`src/rtl/sap_ram_pkg.sv`:
```
// Shared definitions for the SAP program/data memory: opcodes, state type and the boot image.
package sap_ram_pkg;

    localparam logic [3:0] OP_LDA = 4'h0;
    localparam logic [3:0] OP_ADD = 4'h1;
    localparam logic [3:0] OP_SUB = 4'h2;
    localparam logic [3:0] OP_OUT = 4'hE;
    localparam logic [3:0] OP_HLT = 4'hF;

    typedef enum logic {INIT, RUN} ram_state_t;

    localparam int BOOT_LEN = 16;

    // LDA 9; ADD A; ADD B; SUB C; OUT; HLT; followed by the data words
    localparam logic [7:0] BOOT_IMAGE [BOOT_LEN] = '{
        8'h09, 8'h1A, 8'h1B, 8'h2C, 8'hE0, 8'hF0, 8'h00, 8'h00,
        8'h00, 8'h01, 8'h02, 8'h03, 8'h04, 8'h04, 8'h04, 8'h04
    };

    // Addresses past the end of the image boot as zero; callers size-cast the result
    function automatic logic [31:0] boot_word(input logic [31:0] addr);
        logic [31:0] word;
        word = '0;
        if (addr < 32'(BOOT_LEN))
            word = {24'd0, BOOT_IMAGE[addr[3:0]]};
        return word;
    endfunction

endpackage

```
`src/rtl/sap_ram_init_seq.sv`:
```
// Self-timed boot sequencer: walks every address once after reset, then hands the array to the CPU.
module sap_ram_init_seq
    import sap_ram_pkg::*;
#(
    parameter int ADDR_W = 4,
    parameter int DEPTH  = 2**ADDR_W
) (
    input  logic              clk,
    input  logic              reset,
    output logic              init_we,
    output logic [ADDR_W-1:0] init_addr,
    output logic              busy
);

    localparam logic [ADDR_W-1:0] LAST_ADDR = ADDR_W'(DEPTH - 1);

    ram_state_t        state;
    ram_state_t        state_next;
    logic [ADDR_W-1:0] addr_next;

    always_ff @(posedge clk) begin
        if (reset) begin
            state     <= INIT;
            init_addr <= '0;
        end else begin
            state     <= state_next;
            init_addr <= addr_next;
        end
    end

    // Busy is forced high by reset itself so the port looks idle before the first edge
    always_comb begin
        state_next = state;
        addr_next  = init_addr;
        init_we    = 1'b0;
        busy       = 1'b1;
        if (!reset) begin
            case (state)
                INIT: begin
                    init_we   = 1'b1;
                    addr_next = init_addr + 1'b1;
                    if (init_addr == LAST_ADDR) begin
                        state_next = RUN;
                        addr_next  = '0;
                    end
                end
                RUN: busy = 1'b0;
            endcase
        end
    end

endmodule

```
`src/rtl/sap_ram.sv`:
```
// SAP memory: boot-loaded array with a registered CPU read port and a valid/ready loader write port.
module sap_ram
    import sap_ram_pkg::*;
#(
    parameter int DATA_W = 8,
    parameter int ADDR_W = 4,
    parameter int DEPTH  = 2**ADDR_W
) (
    input  logic              clk,
    input  logic              reset,
    input  logic              ce_n,
    input  logic [ADDR_W-1:0] address,
    input  logic              we,
    input  logic [DATA_W-1:0] wr_data,
    output logic [DATA_W-1:0] data_out,
    output logic              oe,
    output logic              busy,
    input  logic              prog_valid,
    input  logic [ADDR_W-1:0] prog_addr,
    input  logic [DATA_W-1:0] prog_data,
    output logic              prog_ready
);

    localparam logic [ADDR_W:0] DEPTH_W = (ADDR_W + 1)'(DEPTH);

    logic [DATA_W-1:0] mem [DEPTH];

    logic              init_we;
    logic [ADDR_W-1:0] init_addr;
    logic [DATA_W-1:0] boot_data;
    logic              cpu_rd;
    logic              cpu_wr;
    logic              prog_fire;
    logic              addr_ok;
    logic              prog_ok;

    sap_ram_init_seq #(
        .ADDR_W (ADDR_W),
        .DEPTH  (DEPTH)
    ) u_init_seq (
        .clk       (clk),
        .reset     (reset),
        .init_we   (init_we),
        .init_addr (init_addr),
        .busy      (busy)
    );

    assign boot_data  = DATA_W'(boot_word(32'(init_addr)));
    assign cpu_rd     = !busy && !ce_n && !we;
    assign cpu_wr     = !busy && !ce_n && we;
    // The CPU owns the write port when it writes; the loader simply retries next cycle
    assign prog_ready = !busy && !cpu_wr;
    assign prog_fire  = prog_valid && prog_ready;
    assign addr_ok    = {1'b0, address} < DEPTH_W;
    assign prog_ok    = {1'b0, prog_addr} < DEPTH_W;

    // Out-of-range writes are dropped here, but the loader handshake still completes
    always_ff @(posedge clk) begin
        if (init_we)
            mem[init_addr] <= boot_data;
        else if (cpu_wr && addr_ok)
            mem[address] <= wr_data;
        else if (prog_fire && prog_ok)
            mem[prog_addr] <= prog_data;
    end

    // Idle cycles drive zero so the bus mux sees a clean value instead of the old tri-state
    always_ff @(posedge clk) begin
        if (reset) begin
            data_out <= '0;
            oe       <= 1'b0;
        end else if (busy) begin
            oe <= 1'b0;
        end else if (cpu_rd) begin
            data_out <= addr_ok ? mem[address] : '0;
            oe       <= 1'b1;
        end else if (cpu_wr) begin
            oe <= 1'b0;
        end else begin
            data_out <= '0;
            oe       <= 1'b0;
        end
    end

endmodule

```
`config.mk`:
```
export PLATFORM = asap7
export DESIGN_NAME = sap_ram
export DESIGN_NICKNAME = d
export VERILOG_FILES = /design/src/rtl/sap_ram_pkg.sv /design/src/rtl/sap_ram_init_seq.sv /design/src/rtl/sap_ram.sv
export SDC_FILE = /design/constraint.sdc
export NUM_CORES = 1
export LEC_CHECK = 0
export ABC_AREA = 0
export BUFFER_PORTS_ARGS = -buffer_cell BUFx2_ASAP7_75t_R
export CAP_MARGIN = 10
export CORE_MARGIN = 2
export CORE_UTILIZATION = 50
export CORNER = TC
export CTS_BUF_LIST = BUFx8_ASAP7_75t_R
export CTS_CLUSTER_DIAMETER = 5
export DETAILED_ROUTE_END_ITERATION = 8
export PLACE_DENSITY = 0.69
export SLEW_MARGIN = 20
export SYNTH_ARGS = -nofsm -noshare
export SYNTH_HDL_FRONTEND = slang
export SYNTH_SLANG_ARGS = --single-unit
```
`constraint.sdc`:
```
# times in ps, capacitances in fF
create_clock -name clk -period 390 [get_ports clk]
set_clock_uncertainty 15 [all_clocks]
set_input_delay 58.5 -clock clk [delete_from_list [all_inputs] [get_ports clk]]
set_output_delay 58.5 -clock clk [all_outputs]
set_load 0.5 [all_outputs]
```
==> out/qor.yml, run 1 <==
status:
  status: "finished clean"
worst_setup_path:
  crit_arrival_ps: 399
  crit_required_ps: 425
  r2r_slack_ps: 26
  crit_path_end_kind: "flip-flop"
  r2r-end: "mem[4][3]"
  worst_r2r_path_depth: 9
  start_kind: "flip-flop"
  crit_fanout: 16
  rr_startpoint: "u_init_seq.state"
  crit_type: "flip-flop to flip-flop"
floorplanning:
  core.rowCount: 53
  fp.dieW_um: 18.6
  core_area_um2: 209
  initial_utilization: 0.514
  fp.dieH_um: 18.6
  pin_count: 40
  die_area_um2: 348
drt:
  drt_iter0_markers: 210
  vias: 7306
  antenna_left: 0
  wl_um: 2120
  drtPass1Iterations: 4
  wl_m2_um: 925
  wl_per_cell_um: 2.11
  dr_wl_m4_um: 159
  route.m3.wl_um: 986
  avgViaCountPerCell: 7.28
  drcViolationCount: 0
power:
  power.internal_mw: 0.842
  comb_power_share: 0.203
  power.switching_mw: 0.333
  total_power_mw: 1.18
  netSwitchingFraction: 0.284
  ir_drop_mv: 4.10
  p_per_area_nw_per_um2: 10300
  p_leak_nw: 99.2
  pwr-share-seq: 0.497
  pwr-share-clk: 0.300
yosys:
  synth_top_area_share: 0.386
  synthesis.nets: 893
  synth_area_per_cell_um2: 0.124
  ys_ff_latch: 142
  synthCells: 864
  yosysTopAreaCell: "DFFHQNx1"
  async_flop_share: 0
  yosys_most_used_dff: "DFFHQNx1"
  syn_area_um2: 107
  yosysSeqAreaShare: 0.386
  synth_area_leaders: "DFFHQNx1, NAND2x1, OA211x2"
  ys_types: 28
  yosysWarningCount: 1
clock_network:
  ctsResizeCount: 0
  clk_pin_slew_worst_paths_ps: 18
  clockRootBuffer: "BUFx8"
  cts_hold_buf: 0
  postCtsSetupRepairBufs: 0
  cts-htree-levels: 4
  cts_sinks: 142
  cts_buffers: 17
  cts_tree: "done"
  clk_latency_ps: 64
  cts_buffer_depth: 2
global_route:
  track_usage: 0.0745
  grt_max_degree: 37
  grt_pass1_vias: 6566
  grt_first_pass_wirelength_um: 3300
  grt-ovfl-total: 0
layout:
  regArea_um2: 41.4
  multi_input_area_um2: 53.5
  drive_above_1_share: 0.347
  layout.nets: 913
  final_common_cell: "DFFHQNx1"
  layout_common_cells: "DFFHQNx1, NAND2x1, INVx1"
  n_antenna_cell: 0
  post-route-util: 0.546
  fin_area_um2: 114
  n_fill_cell: 1157
  area_growth_pct: 6.15
placed_design:
  dpl_cell_area_um2: 109
  gp_congestion: 0.560
  dp_hpwl_um: 1450
  io_buffers: 39
timing:
  setup_tns_ps: 0
  tightest_slew_ps: 96.5
  post-route-min-period_ps: 364
  timing.slew.headroom: 0.698
  slew_viol_final: 0
  rsz0062_at_grt: "false"
  period_share: 0.934
  hold_viol: 0
  setup_viol: 0
  max_freq_mhz: 2750
worst_hold_path:
  hold_path_depth: 3
  holdPathEnd: "oe"
  min_from: "ce_n"
  hp-class: "input pin to flip-flop"
flow_run:
  maxCapViolCount: 0
==> metal layers <==
metal	share of wire	up-vias	track usage
M5	0.021	0	0.0162
M7	0	-	0
M1	-	2916	-
M2	0.44	3977	0.184
M4	0.075	49	0.0199
M6	0	0	0
M3	0.47	364	0.142
==> cells in the mapped netlist, drive strengths merged (5+ instances only) <==
cell type	n
AND2	11
AND3	7
AO21	77
AO211	5
AO221	8
AO33	12
AOI21	9
BUF	71
DFFHQN	142
INV	111
NAND2	133
NOR2	60
OA21	77
OA211	68
OAI21	9
OR2	11
OR3	39
OR4	8
==> layout make-up <==
cell class                      count  area share
Clock inverter                     15      0.0159
Timing Repair Buffer               72      0.0541
Clock buffer                       17      0.0261
Tap cell                          106      0.0272
Inverter                          111      0.0428
Multi-Input combinational cell    540       0.470
Sequential cell                   142       0.364
==> kinds of logic after synthesis <==
logic type,Yosys count,synth area share
flip-flops,142,0.386
AO/OA/AOI/OAI,265,0.270
AND/OR/NAND/NOR,271,0.223
buffers and inverters,182,0.115
XOR/XNOR,4,0.00598
==> worst max-delay path, stage by stage (launching register included) <==
cell and delay (ps):
DFFHQNx1 64, BUFx3 32, NOR2x1 20, INVx2 12
AO211x2 44, AO33x2 56, AO21x1 26, BUFx3 33
NAND2x1 19, OA21x2 23
==> state kept, by name (all words and copies together), names as in the netlist <==
signal                cells
mem                     128
u_init_seq.state          1
u_init_seq.init_addr      4
oe                        1
data_out                  8
==> worst max-delay path by stage <==
stage | from | end | cells past startpoint
2_1_floorplan | reset | mem[11][7] | 10
3_3_place_gp | we | mem[7][1] | 8
3_5_place_dp | we | mem[7][4] | 8
4_1_cts | u_init_seq.state | mem[4][3] | 9
5_1_grt | u_init_seq.state | mem[4][3] | 9
6_report | u_init_seq.state | mem[4][3] | 9
==> power groups by stage <==
stage                     clock (mW)  combinational [mW]  sequential (mW)
after floorplan                    0               0.217            0.593
after global placement             0               0.235            0.599
after detailed placement           0               0.236            0.599
after CTS                      0.356               0.238            0.585
after global routing           0.370               0.251            0.588
final                          0.353               0.238            0.584
==> stage by stage <==
step / setup WS [ps] / hold WS [ps] / std cells
final: 25.9 / 35.6 / 1003
after global routing: 15.3 / 33.2 / 1003
after CTS: 30.7 / 32.0 / 1003
after detailed placement: 4.69 / 36.9 / 971
after global placement: 8.52 / 36.4 / 971
after floorplan: 37.9 / 35.1 / 864
Power figures use the tool's default switching activity.
==> run 2, diff against run 1 <==
--- a/config.mk
+++ b/config.mk
@@ -9,12 +9,11 @@
 export BUFFER_PORTS_ARGS = -buffer_cell BUFx2_ASAP7_75t_R
 export CAP_MARGIN = 10
 export CORE_MARGIN = 2
-export CORE_UTILIZATION = 50
+export CORE_UTILIZATION = 40
 export CORNER = TC
 export CTS_BUF_LIST = BUFx8_ASAP7_75t_R
 export CTS_CLUSTER_DIAMETER = 5
 export DETAILED_ROUTE_END_ITERATION = 8
-export PLACE_DENSITY = 0.69
 export SLEW_MARGIN = 20
 export SYNTH_ARGS = -nofsm -noshare
 export SYNTH_HDL_FRONTEND = slang
==> constraint.sdc (replaced) <==
# times in ps, capacitances in fF
create_clock -name clk -period 434 [get_ports clk]
set_clock_uncertainty 15 [all_clocks]
set_input_delay 65.1 -clock clk [delete_from_list [all_inputs] [get_ports clk]]
set_output_delay 65.1 -clock clk [all_outputs]
set_load 0.5 [all_outputs]
==> run 2 against run 1 <==
Maximum frequency down 6.6%. Critical path depth down 2. Via count down 1.6%. Hold slack better by 0.72 ps.
==> out/qor.yml, run 2 (synthesized netlist as in run 1, its figures left out) <==
drt:
  route.m3.wl_um: 960  # -2.6%
  wl_per_cell_um: 2.15  # +1.8%
  antenna_left: 0  # unchanged
  drtPass1Iterations: 4  # unchanged
  wl_m2_um: 1010  # +8.8%
  wl_um: 2180  # +3.2%
  dr_wl_m4_um: 186  # +17%
  avgViaCountPerCell: 7.07  # -3.0%
  drt_iter0_markers: 202  # -3.8%
  drcViolationCount: 0  # unchanged
  vias: 7186  # -1.6%
power:
  p_per_area_nw_per_um2: 9300  # -10%
  total_power_mw: 1.06  # -9.9%
  p_leak_nw: 99.1  # -0.11%
  ir_drop_mv: 3.74  # -8.7%
global_route:
  grt_first_pass_wirelength_um: 3370  # +2.2%
  track_usage: 0.0640  # -0.0104
  grt_pass1_vias: 6222  # -5.2%
  grt_max_degree: 69  # +86%
  grt-ovfl-total: 0  # unchanged
floorplanning:
  core.rowCount: 60  # +13%
  fp.dieW_um: 20.4  # +9.3%
  pin_count: 40  # unchanged
  die_area_um2: 415  # +19%
  core_area_um2: 264  # +27%
  initial_utilization: 0.406  # -0.108
  fp.dieH_um: 20.4  # +9.3%
layout:
  fin_area_um2: 114  # about the same
  largestRegisters: "mem (128), data_out (8), u_init_seq.init_addr (4)"
  n_antenna_cell: 0  # unchanged
  layout_common_cells: "DFFHQNx1, NAND2x1, INVx1"
  finalNonFillerCells: 1017  # +1.4%
  layout.nets: 913  # unchanged
  final_common_cell: "DFFHQNx1"
  post-route-util: 0.431  # -0.114
  largest_reg_flops: 128  # unchanged
  drive_above_1_share: 0.347  # unchanged
  top_register: "mem"
  area_growth_pct: 6.20  # about the same
worst_setup_path:
  crit_required_ps: 477  # +52 ps
  crit_type: "flip-flop to flip-flop"
  crit_path_end_kind: "flip-flop"
  crit_fanout: 15  # -1
  crit_arrival_ps: 433  # +34 ps
  start_kind: "flip-flop"
placed_design:
  gp_congestion: 0.549  # -1.9%
  io_buffers: 39  # unchanged
  dp_cells: 985  # +1.4%
  place_ws_ps: 30.2  # +25.5 ps
  dp_hpwl_um: 1470  # +1.6%
  dpl_cell_area_um2: 109  # +0.39%
timing:
  slew_viol_final: 0  # unchanged
  timing.slew.headroom: 0.551  # -0.148
  setup_tns_ps: 0  # unchanged
  setup_slack_ps: 44.0  # +18.1 ps
  period_share: 0.899  # -0.0350
  hold_viol: 0  # unchanged
  tightest_slew_ps: 144  # +47.3 ps
  post-route-min-period_ps: 390  # +25.9 ps
  setup_viol: 0  # unchanged
  max_freq_mhz: 2560  # -6.6%
  whs_ps: 36.4  # +0.716 ps
  rsz0062_at_grt: "false"
status:
  status: "finished clean"
clock_network:
  cts_hold_buf: 0  # unchanged
  postCtsSetupRepairBufs: 0  # unchanged
  cts_sinks: 142  # unchanged
  clk_latency_ps: 65  # +2 ps
  cts_buffers: 17  # unchanged
  cts_tree: "done"
  clockRootBuffer: "BUFx8"
  cts-htree-levels: 4  # unchanged
  clk_pin_slew_worst_paths_ps: 17  # about the same
  ctsResizeCount: 0  # unchanged
  cts_buffer_depth: 2  # unchanged
worst_hold_path:
  hp-class: "flip-flop to flip-flop"
flow_run:
  maxCapViolCount: 0  # unchanged
## run 2: changes by cell type in the layout (fill, tap and decap cells not counted), sizes merged
| cell | previous run | this run |
|---|---|---|
| BUF | 89 | 91 |
| CKINVDC | 2 | 0 |
## run 2: final cells by class
class / count / area, um^2
repair buffers: 72 / 6.17
clock inverters: 13 / 1.09
inverters: 111 / 4.87
well taps: 120 / 3.50
fillers: 1366 / 150
flip-flops and latches: 142 / 41.4
multi-input cells: 540 / 53.5
clock buffers: 19 / 3.32
## run 2: power by group
group          internal (mW)  switching (mW)
sequential             0.480          0.0448
clock                  0.161           0.158
combinational          0.126          0.0881
total                  0.767           0.291
## run 2: critical path, cell delays in order (launching register included)
cell,delay [ps]
DFFHQNx1,74
NOR3x1,40
BUFx3,36
AO211x2,26
AO33x2,50
AO21x1,71
BUFx3,42
OA21x2,24
## run 2: worst paths after layout
path / start / to / slack, ps / cells after the start
worst min-delay path: data_out[3] / data_out[3] / 36 / 1
worst min register to register: data_out[3] / data_out[3] / 36 / 1
worst max-delay path: u_init_seq.state / mem[11][0] / 44 / 7
worst max register to register: u_init_seq.state / mem[11][0] / 44 / 7
## run 2: routing by layer
layer,GRT usage,part of all wire
M3,0.115,0.44
M6,0,0
M4,0.0234,0.085
M5,0.0126,0.014
M2,0.163,0.46
M7,0,0
==> run 3, diff against run 2 <==
--- a/config.mk
+++ b/config.mk
@@ -9,7 +9,7 @@
 export BUFFER_PORTS_ARGS = -buffer_cell BUFx2_ASAP7_75t_R
 export CAP_MARGIN = 10
 export CORE_MARGIN = 2
-export CORE_UTILIZATION = 40
+export CORE_UTILIZATION = 25
 export CORNER = TC
 export CTS_BUF_LIST = BUFx8_ASAP7_75t_R
 export CTS_CLUSTER_DIAMETER = 5
@@ -17,4 +17,6 @@
 export SLEW_MARGIN = 20
 export SYNTH_ARGS = -nofsm -noshare
 export SYNTH_HDL_FRONTEND = slang
+export SYNTH_HIERARCHICAL = 1
+export SYNTH_MINIMUM_KEEP_SIZE = 0
 export SYNTH_SLANG_ARGS = --single-unit
==> run 3 against run 2 <==
Sequential power down 2%. Die area increased by 50%. Via count increased by 9.6%. Non-clock buffer count shrank 12. Cell area rose by 3.4%. Sequential cell count unchanged. Setup slack better by 9.5 ps. Final cell count is 5.5% higher. Largest cell class unchanged. Largest power group unchanged. Highest routed layer is now M6.
==> out/qor.yml, run 3 <==
clock_network:
  cts_buffer_depth: 2  # unchanged
  cts_tree: "done"
  ctsResizeCount: 0  # unchanged
  cts_sinks: 142  # unchanged
  clk_latency_ps: 65  # about the same
  postCtsSetupRepairBufs: 0  # unchanged
  clockRootBuffer: "BUFx8"
  cts_hold_buf: 0  # unchanged
  clk_pin_slew_worst_paths_ps: 16  # about the same
  cts-htree-levels: 4  # unchanged
  cts_buffers: 17  # unchanged
placed_design:
  gp_congestion: 0.561  # +2.2%
  io_buffers: 39  # unchanged
  dpl_cell_area_um2: 113  # +3.5%
  dp_hpwl_um: 1850  # +26%
drt:
  drtPass1Iterations: 4  # unchanged
  vias: 7878  # +9.6%
  route.m3.wl_um: 1190  # +24%
  antenna_left: 0  # unchanged
  wl_um: 2620  # +20%
  drt_iter0_markers: 252  # +25%
  avgViaCountPerCell: 7.34  # +3.9%
  drcViolationCount: 0  # unchanged
  wl_per_cell_um: 2.44  # +14%
  wl_m2_um: 1160  # +15%
  dr_wl_m4_um: 240  # +29%
floorplanning:
  core.rowCount: 77  # +28%
  die_area_um2: 624  # +50%
  fp.dieH_um: 25.0  # +23%
  fp.dieW_um: 25.0  # +23%
  pin_count: 40  # unchanged
  initial_utilization: 0.253  # -0.153
  core_area_um2: 434  # +64%
worst_setup_path:
  crit_required_ps: 477  # about the same
  crit_fanout: 18  # +3
  crit_type: "flip-flop to flip-flop"
  crit_arrival_ps: 424  # -10 ps
  worst_r2r_path_depth: 8  # +1
  crit_path_end_kind: "flip-flop"
  start_kind: "flip-flop"
layout:
  fin_area_um2: 118  # +3.4%
  largestRegisters: "mem (128), data_out (8), u_init_seq/init_addr (4)"
  n_fill_cell: 1944  # +42%
  drive_above_1_share: 0.320  # -0.0268
  post-route-util: 0.271  # -0.160
  final_common_cell: "DFFHQNx1"
  layout.nets: 936  # +2.5%
  largest_reg_flops: 128  # unchanged
  area_growth_pct: 6.97
  multi_input_area_um2: 57.4  # +7.2%
  n_antenna_cell: 0  # unchanged
  top_register: "mem"
  layout_common_cells: "DFFHQNx1, INVx1, NAND2x1"
  regArea_um2: 41.4  # unchanged
status:
  status: "finished clean"
yosys:
  synth_area_leaders: "DFFHQNx1, NAND2x1, OA211x2"
  ys_ff_latch: 142  # unchanged
  synth_area_per_cell_um2: 0.123  # -0.94%
  async_flop_share: 0  # unchanged
  yosysSeqAreaShare: 0.376  # -0.00982
  yosysMostFrequentCell: "DFFHQNx1"
  synthTopCellsByCount: "DFFHQNx1, INVx1, NAND2x1"
  yosys_most_used_dff: "DFFHQNx1"
  syn_area_um2: 110  # +2.6%
  yosysWarningCount: 33  # +32
  yosysTopAreaCell: "DFFHQNx1"
  synthCells: 895  # +3.6%
  synth_top_area_share: 0.376  # -0.00982
  synthesis.nets: 924  # +3.5%
  ys_types: 36  # +29%
worst_hold_path:
  hp-class: "input pin to flip-flop"
  hold_path_depth: 2  # +1
power:
  p_per_area_nw_per_um2: 8910  # -4.1%
  p_leak_nw: 108  # +9.4%
  ir_drop_mv: 2.66  # -29%
timing:
  max_freq_mhz: 2630  # +2.5%
  setup_viol: 0  # unchanged
  period_share: 0.877  # -0.0218
  rsz0062_at_grt: "false"
  slew_viol_final: 0  # unchanged
  hold_viol: 0  # unchanged
  tightest_slew_ps: 182  # +38.0 ps
  timing.slew.headroom: 0.432  # -0.119
  post-route-min-period_ps: 380  # -9.48 ps
  setup_tns_ps: 0  # unchanged
global_route:
  grt_max_degree: 73  # +5.8%
  track_usage: 0.0498  # -0.0142
  grt_pass1_vias: 6711  # +7.9%
  grt_first_pass_wirelength_um: 3870  # +15%
  grt-ovfl-total: 0  # unchanged
flow_run:
  maxCapViolCount: 0  # unchanged
run 3: final timing paths:
| check | from | endpoint | slack [ps] |
|---|---|---|---|
| worst max register to register | u_init_seq/state | mem[1][5] | 54 |
| worst max-delay path | u_init_seq/state | mem[1][5] | 54 |
| worst min register to register | data_out[6] | data_out[6] | 36 |
| worst min-delay path | reset | u_init_seq/state | 6 |
run 3: stage by stage:
step / cells / worst slack (ps) / hold slack (ps) / total power [mW]
after CTS: 1073 / 52.1 / 3.24 / 1.05
after floorplan: 895 / 69.6 / 35.1 / 0.711
after detailed placement: 1042 / 7.86 / 36.9 / 0.739
after global placement: 1042 / 14.4 / 36.4 / 0.737
final: 1073 / 53.5 / 6.02 / 1.05
after global routing: 1073 / 40.1 / 4.32 / 1.08
run 3: area by class of cell:
type	count	share of cell area
timing repair buffer	60	0.0425
multi-input combinational	575	0.488
sequential	142	0.352
tap	154	0.0382
inverter	111	0.0422
clock buffer	21	0.0312
clock inverter	10	0.00644
run 3: metal layers:
layer  track usage  part of all wire  vias to the layer above
M1               -                 -                     3085
M6               0           0.00038                        0
M5         0.00845             0.011                        2
M7               0                 0                        -
M2           0.125              0.44                     4346
M3          0.0917              0.45                      414
M4          0.0185             0.092                       31
run 3: critical path, cell delays in order, from the launching register on:
cell	delay (ps)
DFFHQNx1	57
OR2x2	33
NOR2x1	28
BUFx3	32
AND5x1	45
OAI22x1	20
NAND2x2	48
NAND2x1	52
OA21x2	39
run 3: logic make-up after synthesis:
group | after synthesis | share of synthesized area
compound gates | 293 | 0.288
simple gates | 280 | 0.230
buf+inv | 178 | 0.102
flops | 142 | 0.376
xor+xnor | 2 | 0.00292
run 3: where the power goes:
group	total, mW	leakage [nW]	internal (mW)	switching (mW)
registers	0.516	31.3	0.484	0.0326
logic	0.210	71.3	0.109	0.100
clock network	0.323	5.83	0.172	0.151
total	1.05	108	0.765	0.284
